[config.mk]
export PLATFORM = ihp-sg13g2
export DESIGN_NAME = program_loader
export DESIGN_NICKNAME = d
export VERILOG_FILES = /design/src/rtl/program_loader.sv
export SDC_FILE = /design/constraint.sdc
export NUM_CORES = 1
export LEC_CHECK = 0
export BUFFER_PORTS_ARGS = -buffer_cell sg13g2_buf_2
export CORE_ASPECT_RATIO = 1.75
export CORE_MARGIN = 22
export CORE_UTILIZATION = 56
export CTS_CLUSTER_DIAMETER = 100
export DETAILED_ROUTE_END_ITERATION = 16
export PLACE_DENSITY_LB_ADDON = 0.2
export SYNTH_ARGS = -nofsm -noshare
export SYNTH_HDL_FRONTEND = slang
export SYNTH_SLANG_ARGS = --single-unit
[constraint.sdc]
create_clock -name clk -period 1.4 [get_ports clk]
set_input_delay 0.07 -clock clk [delete_from_list [all_inputs] [get_ports clk]]
set_output_delay 0.07 -clock clk [all_outputs]
set_load 0.01 [all_outputs]
[src/rtl/program_loader.sv]
// Host-side program loader: streams bytes into the CPU program RAM, verifies a
// trailing two's-complement checksum, and releases the CPU only after a clean load.
module program_loader #(
    parameter int ADDR_W = 4,
    parameter int DATA_W = 8,
    parameter int DEPTH  = 16
) (
    input  logic              clk,
    input  logic              rst,
    input  logic              start,
    input  logic [4:0]        load_len,
    input  logic              abort,
    input  logic [DATA_W-1:0] in_data,
    input  logic              in_valid,
    output logic              in_ready,
    output logic              ram_wr_en,
    output logic [ADDR_W-1:0] ram_addr,
    output logic [DATA_W-1:0] ram_data,
    output logic              busy,
    output logic              cpu_run,
    output logic              load_err,
    output logic [4:0]        bytes_loaded
);

    localparam int LEN_W = 5;
    localparam logic [LEN_W-1:0] MAX_LEN = LEN_W'(DEPTH);

    typedef enum logic [2:0] {
        S_IDLE,
        S_LOAD,
        S_CHECK,
        S_DONE,
        S_ERROR
    } state_t;

    state_t            state;
    state_t            state_next;
    logic [LEN_W-1:0]  len;
    logic [DATA_W-1:0] sum;

    logic              xfer;
    logic              start_ok;
    logic              len_ok;
    logic [DATA_W-1:0] sum_next;
    logic [LEN_W-1:0]  count_next;

    assign xfer       = in_valid && in_ready;
    assign start_ok   = start && (state == S_IDLE || state == S_DONE || state == S_ERROR);
    assign len_ok     = (load_len != '0) && (load_len <= MAX_LEN);
    assign sum_next   = sum + in_data;
    assign count_next = bytes_loaded + LEN_W'(1);

    // NOTE: sequential state uses non-blocking assignments so every register
    // samples pre-edge values; blocking here would create order-dependent races.
    always_ff @(posedge clk or negedge rst) begin
        if (!rst) state <= S_IDLE;
        else      state <= state_next;
    end

    // NOTE: state_next gets a default before the case so no path leaves it
    // unassigned, which would otherwise infer a latch.
    always_comb begin
        state_next = state;
        unique case (state)
            S_IDLE, S_DONE, S_ERROR: begin
                if (start_ok) state_next = len_ok ? S_LOAD : S_ERROR;
            end
            S_LOAD: begin
                if (abort)                           state_next = S_ERROR;
                else if (xfer && count_next == len)  state_next = S_CHECK;
            end
            S_CHECK: begin
                if (abort)     state_next = S_ERROR;
                else if (xfer) state_next = (sum_next == '0) ? S_DONE : S_ERROR;
            end
            default: state_next = S_IDLE;
        endcase
    end

    // abort masks in_ready combinationally so an aborted cycle can never transfer.
    always_comb begin
        in_ready = 1'b0;
        busy     = 1'b0;
        if (state == S_LOAD || state == S_CHECK) begin
            busy     = 1'b1;
            in_ready = !abort;
        end
    end

    // cpu_run and load_err are registered from state_next so they track DONE/ERROR
    // exactly, glitch-free, and cpu_run can never overlap busy.
    always_ff @(posedge clk or negedge rst) begin
        if (!rst) begin
            cpu_run  <= 1'b0;
            load_err <= 1'b0;
        end else begin
            cpu_run  <= (state_next == S_DONE);
            load_err <= (state_next == S_ERROR);
        end
    end

    always_ff @(posedge clk or negedge rst) begin
        if (!rst) begin
            len          <= '0;
            sum          <= '0;
            bytes_loaded <= '0;
            ram_wr_en    <= 1'b0;
            ram_addr     <= '0;
            ram_data     <= '0;
        end else begin
            ram_wr_en <= 1'b0;
            if (start_ok) begin
                len          <= load_len;
                sum          <= '0;
                bytes_loaded <= '0;
            end else if (state == S_LOAD && xfer) begin
                // len never exceeds DEPTH, so the address stays in range without wrapping.
                ram_wr_en    <= 1'b1;
                ram_addr     <= bytes_loaded[ADDR_W-1:0];
                ram_data     <= in_data;
                bytes_loaded <= count_next;
                sum          <= sum_next;
            end
        end
    end

endmodule
==> results.md <==
- The clock latency at the later pin of the worst-skew pair is between 0.2 and 0.25 ns.
- In this run the clock root is driven by a sg13g2_buf_4.
- For this run, the number of Yosys warnings is 1.
- The count of filler cells inserted in the layout is about 350.
- The H-tree generated during clock tree synthesis spans 3 levels.
- In this run the tightest slew margin relative to its limit is 90.5%.
- The number of antenna violations at the first check in global routing is 0.
- The smallest clock period supported by the final layout is computed as 1.37 ns.
- The summed instance area of the synthesized netlist is roughly 3800 µm².
- Clock skew on the completed layout was measured at approximately 0.0062 ns.
- The critical path starts at sum[0].
- Clock-pin slew was measured on the worst setup and hold paths at approximately 0.040 ns.
- The max-slew violation total from the final report is 0.
- Adding up every negative setup slack in the final design gives 0 ns.
- The area growth from synthesis to layout is 16.0%.
- The max-fanout violation count is 0.
- Summing internal, switching and leakage power gives between 2 and 3 mW.
- Setup repair after global routing could not meet its margin everywhere.
- The minimum setup slack among reg-to-reg paths is between 0.03 and 0.04 ns.
- The destination of the worst hold path is cpu_run.
- The maximum net fanout on the critical path is 5.
- After routing the design area is about 4400 µm².
- The number of hold-slack violations in the final timing report is 0.
- Routability-driven placement finished with a final weighted congestion of 0.492.
- Counting tap cells, the placed design contains a total of about 280 instances.
- The die is 106 µm wide.
- Tap insertion was completed with 0 tapcells.
- VDD sags by at most about 0.0041 V.
- Registers are responsible for between 60% and 70% of the overall power.
- For this configuration, the core starts out at a cell density of 58.1%.
- For this design the ratio of total power to cell area is roughly 640 nW/µm².
- Yosys attributes the largest share of cell area to sg13g2_dfrbpq_1 45%, sg13g2_mux2_1 8.1%, sg13g2_o21ai_1 7.9%, sg13g2_xnor2_1 3.4%, sg13g2_xor2_1 3.4%.
- The count of distinct cell types in the synthesized netlist is 33.
- The post-synthesis area per instance is 16.4 µm².
- The startpoint identified for the worst register-to-register timing path is sum[0].
- The share of total power consumed by net switching is between 20 and 25%.
- The share of total power in the clock network is between 10% and 20%.
- The sink count of the clock tree is 35.
- The endpoint identified for the worst register-to-register timing path is state[1].
- The flow ran to the end, and the final reports show no timing, DRC or antenna violations.
- Entering global routing, the biggest net connects 9 pins.
- Cells with a size suffix above 1 make up around 19% of the layout.
- The critical path data arrival time is 1.46 ns.
- The repair_antennas step left the layout with diodes totalling 0.
- In this run the power spent charging and discharging nets is ~640 µW.
- STA classifies the critical path startpoint as a register.
- TritonCTS built the clock tree.
- In this run, synthesis produced a sequential element count of 35.
- The global-route usage over all layers is about 6.3%.
- The final net count is ~320.
- The first global-routing pass estimated around 11000 µm of wire.
- The min-delay analysis places its worst path in the category in2reg.
- The via count of the first global-routing pass is approximately 1800.
- The critical path is of the reg2reg type.
- In the final layout, the multi-input gates occupy a little under 2000 µm².
- The number of CTS-inserted buffers is 9.
- Along the worst hold path, the cell count comes to 2.
- The fraction of power consumed by combinational cells is between 20% and 30%.
- For this design the static power due to leakage is 152 nW.
- The biggest area contributor in the post-synthesis netlist is sg13g2_dfrbpq_1.
- The internal portion of the total power is 2.20 mW.
- Summing the sequential cell areas from Yosys gives a little under half of the chip area.
- The number of nets with antenna violations after routing is 0.
- The routed length per placed instance is 24.0 µm.
- The maximum buffer depth of the clock tree is 2.
- The ratio of routed vias to standard cells is 6.09.
- The die covers around 16000 µm².
- The number of rows in the core area is 28.
- The final HPWL from detailed placement is between 5000 and 6000 µm.
- The worst register-to-register path has a depth of 7.
- The number of nets in the synthesized netlist is 250.
- The fmax is about 730 MHz.
- The synthesized netlist cell count is between 200 and 250.
- The total area inside the core boundary comes to 6550 µm².
- The wire length reported by the detailed router is a little over 7000 µm.
- The vertical die dimension is ~150 µm.
- The leftover overflow at the end of global routing is 0.
- Across the whole layout, storage elements account for roughly 1700 µm².
- The final worst-path cycle share is 97.6%.
- For this design the top-level I/O count stands at 40.
- Buffers placed on the I/O ports in this run total 39.
- Setup violations remaining at the end of the flow were counted as 0.
- The post-place instance area is roughly 4200 µm².
- The vias after detailed routing is approximately 1800.
- The area fraction of the dominant cell type after synthesis is a little under half.
- After detailed routing, the number of remaining DRC violations is 0.
- For the worst setup path, the data required time is around 1.5 ns.
- Before antenna repair, the detailed router went through 4 iterations.
- In this run, the number of DRC markers left after iteration 0 of detailed routing was 100.
- The beginning of the worst hold path is start.
- For the pin with the worst max-slew slack, the measured transition is between 0.2 and 0.25 ns.
- Across the run, the number of max-cap violations was 0.
- The number of non-filler instances in the completed layout is 301.
- The endpoint class of the critical path is a register.
- Buffers inserted to repair hold after CTS numbered 0.
sequential cells by signal, summed over array words and instances (netlist names):
name,count
state,2
sum,8
len,5
cpu_run,1
ram_addr,4
ram_wr_en,1
ram_data,8
bytes_loaded,5
load_err,1
worst max path at each step:
stage | slack, ns | endpoint | cells after the start
6_report | 0.03 | state[1] | 7
5_1_grt | -0.04 | state[1] | 7
3_5_place_dp | 0.02 | state[1] | 7
2_1_floorplan | 0.14 | load_err | 7
4_1_cts | 0.006 | state[1] | 7
3_3_place_gp | 0.07 | cpu_run | 7
logic make-up (layout without fill, tap and decap cells):
kind of cell    Yosys count  after routing  share of synthesized area (%)
xor+xnor                 18             18                           6.86
buf+inv                  17             86                           3.67
compound gates           58             58                           15.2
flops                    35             35                           45.0
mux                      18             18                           8.62
simple gates             86             86                           20.7
routing by layer:
metal / wire [µm] / share of wire (%) / track usage (%)
Metal2: 4340 / 60 / 17.6
Metal3: 2800 / 39 / 8.60
Metal4: 84 / 1.2 / 0
Metal5: 0 / 0 / 0
layout by cell type, fill, tap and decap left out, types with 5 or more instances in the layout:
cell type and instances:
sg13g2_nor2_1 13, sg13g2_a21oi_1 8, sg13g2_dfrbpq_1 32, sg13g2_buf_2 40, sg13g2_nand2_1 17, sg13g2_inv_1 13, sg13g2_nor2b_1 6, sg13g2_mux2_1 17
sg13g2_o21ai_1 33, sg13g2_or2_1 6, sg13g2_xnor2_1 9, sg13g2_a22oi_1 7, sg13g2_xor2_1 9, sg13g2_buf_1 23, sg13g2_and2_1 8, sg13g2_nor3_1 9
sg13g2_nand3b_1 5, sg13g2_buf_4 9, sg13g2_a21o_1 5
final cells by class:
cell class                      count  area share [%]
Timing Repair Buffer               63            12.0
Sequential cell                    35            38.9
Clock inverter                      5           0.616
Inverter                            9            1.15
Multi-Input combinational cell    180            44.4
Clock buffer                        9            2.96
metrics by stage:
stage	util [%]	hold slack (ns)	setup slack, ns
after floorplan	-	0.152	0.142
after global placement	64.3	0.275	0.0705
after detailed placement	64.3	0.276	0.0232
after CTS	66.7	0.0448	0.00578
after global routing	67.4	0.0427	-0.0357
final	67.4	0.0495	0.0335
worst max-delay path, cell delays in order, from the launching register on:
cell and delay (ns):
sg13g2_dfrbpq_2 0.21, sg13g2_a22oi_1 0.08, sg13g2_o21ai_1 0.17, sg13g2_and2_1 0.15, sg13g2_xor2_1 0.13, sg13g2_mux2_1 0.19, sg13g2_or4_1 0.25, sg13g2_o21ai_1 0.06
cell usage after synthesis:
library cell	count
sg13g2_nor2_1	13
sg13g2_inv_2	1
sg13g2_nor3_1	9
sg13g2_and2_1	8
sg13g2_a22oi_1	7
sg13g2_a221oi_1	4
sg13g2_mux2_2	1
sg13g2_buf_4	1
sg13g2_xor2_1	9
sg13g2_buf_8	1
sg13g2_nand2_1	17
sg13g2_or4_1	1
sg13g2_or2_1	6
sg13g2_nand2b_1	4
sg13g2_and4_1	1
sg13g2_nor4_1	3
sg13g2_nor2_2	1
sg13g2_a21oi_1	9
sg13g2_o21ai_1	33
sg13g2_nand3b_1	5
sg13g2_nand3_1	4
sg13g2_nand2_2	1
sg13g2_buf_2	4
sg13g2_a21o_1	5
sg13g2_buf_1	2
sg13g2_xnor2_1	9
sg13g2_nor2b_1	6
sg13g2_mux2_1	17
sg13g2_or3_1	4
sg13g2_and3_1	2
sg13g2_dfrbpq_1	35
sg13g2_inv_1	8
sg13g2_or2_2	1
power by group through the flow:
stage	Clock, mW	Sequential, mW	Combinational (mW)
after floorplan	0	1.75	0.369
after global placement	0	1.74	0.614
after detailed placement	0	1.75	0.620
after CTS	0.486	1.73	0.626
after global routing	0.522	1.75	0.696
final	0.487	1.73	0.630
repair_timing:
item / in CTS / in global routing
setup buffers: 0 / 5
setup endpoints to repair: 0 / 4
resized for setup: 0 / 4
(Power assumes the default switching activity.)
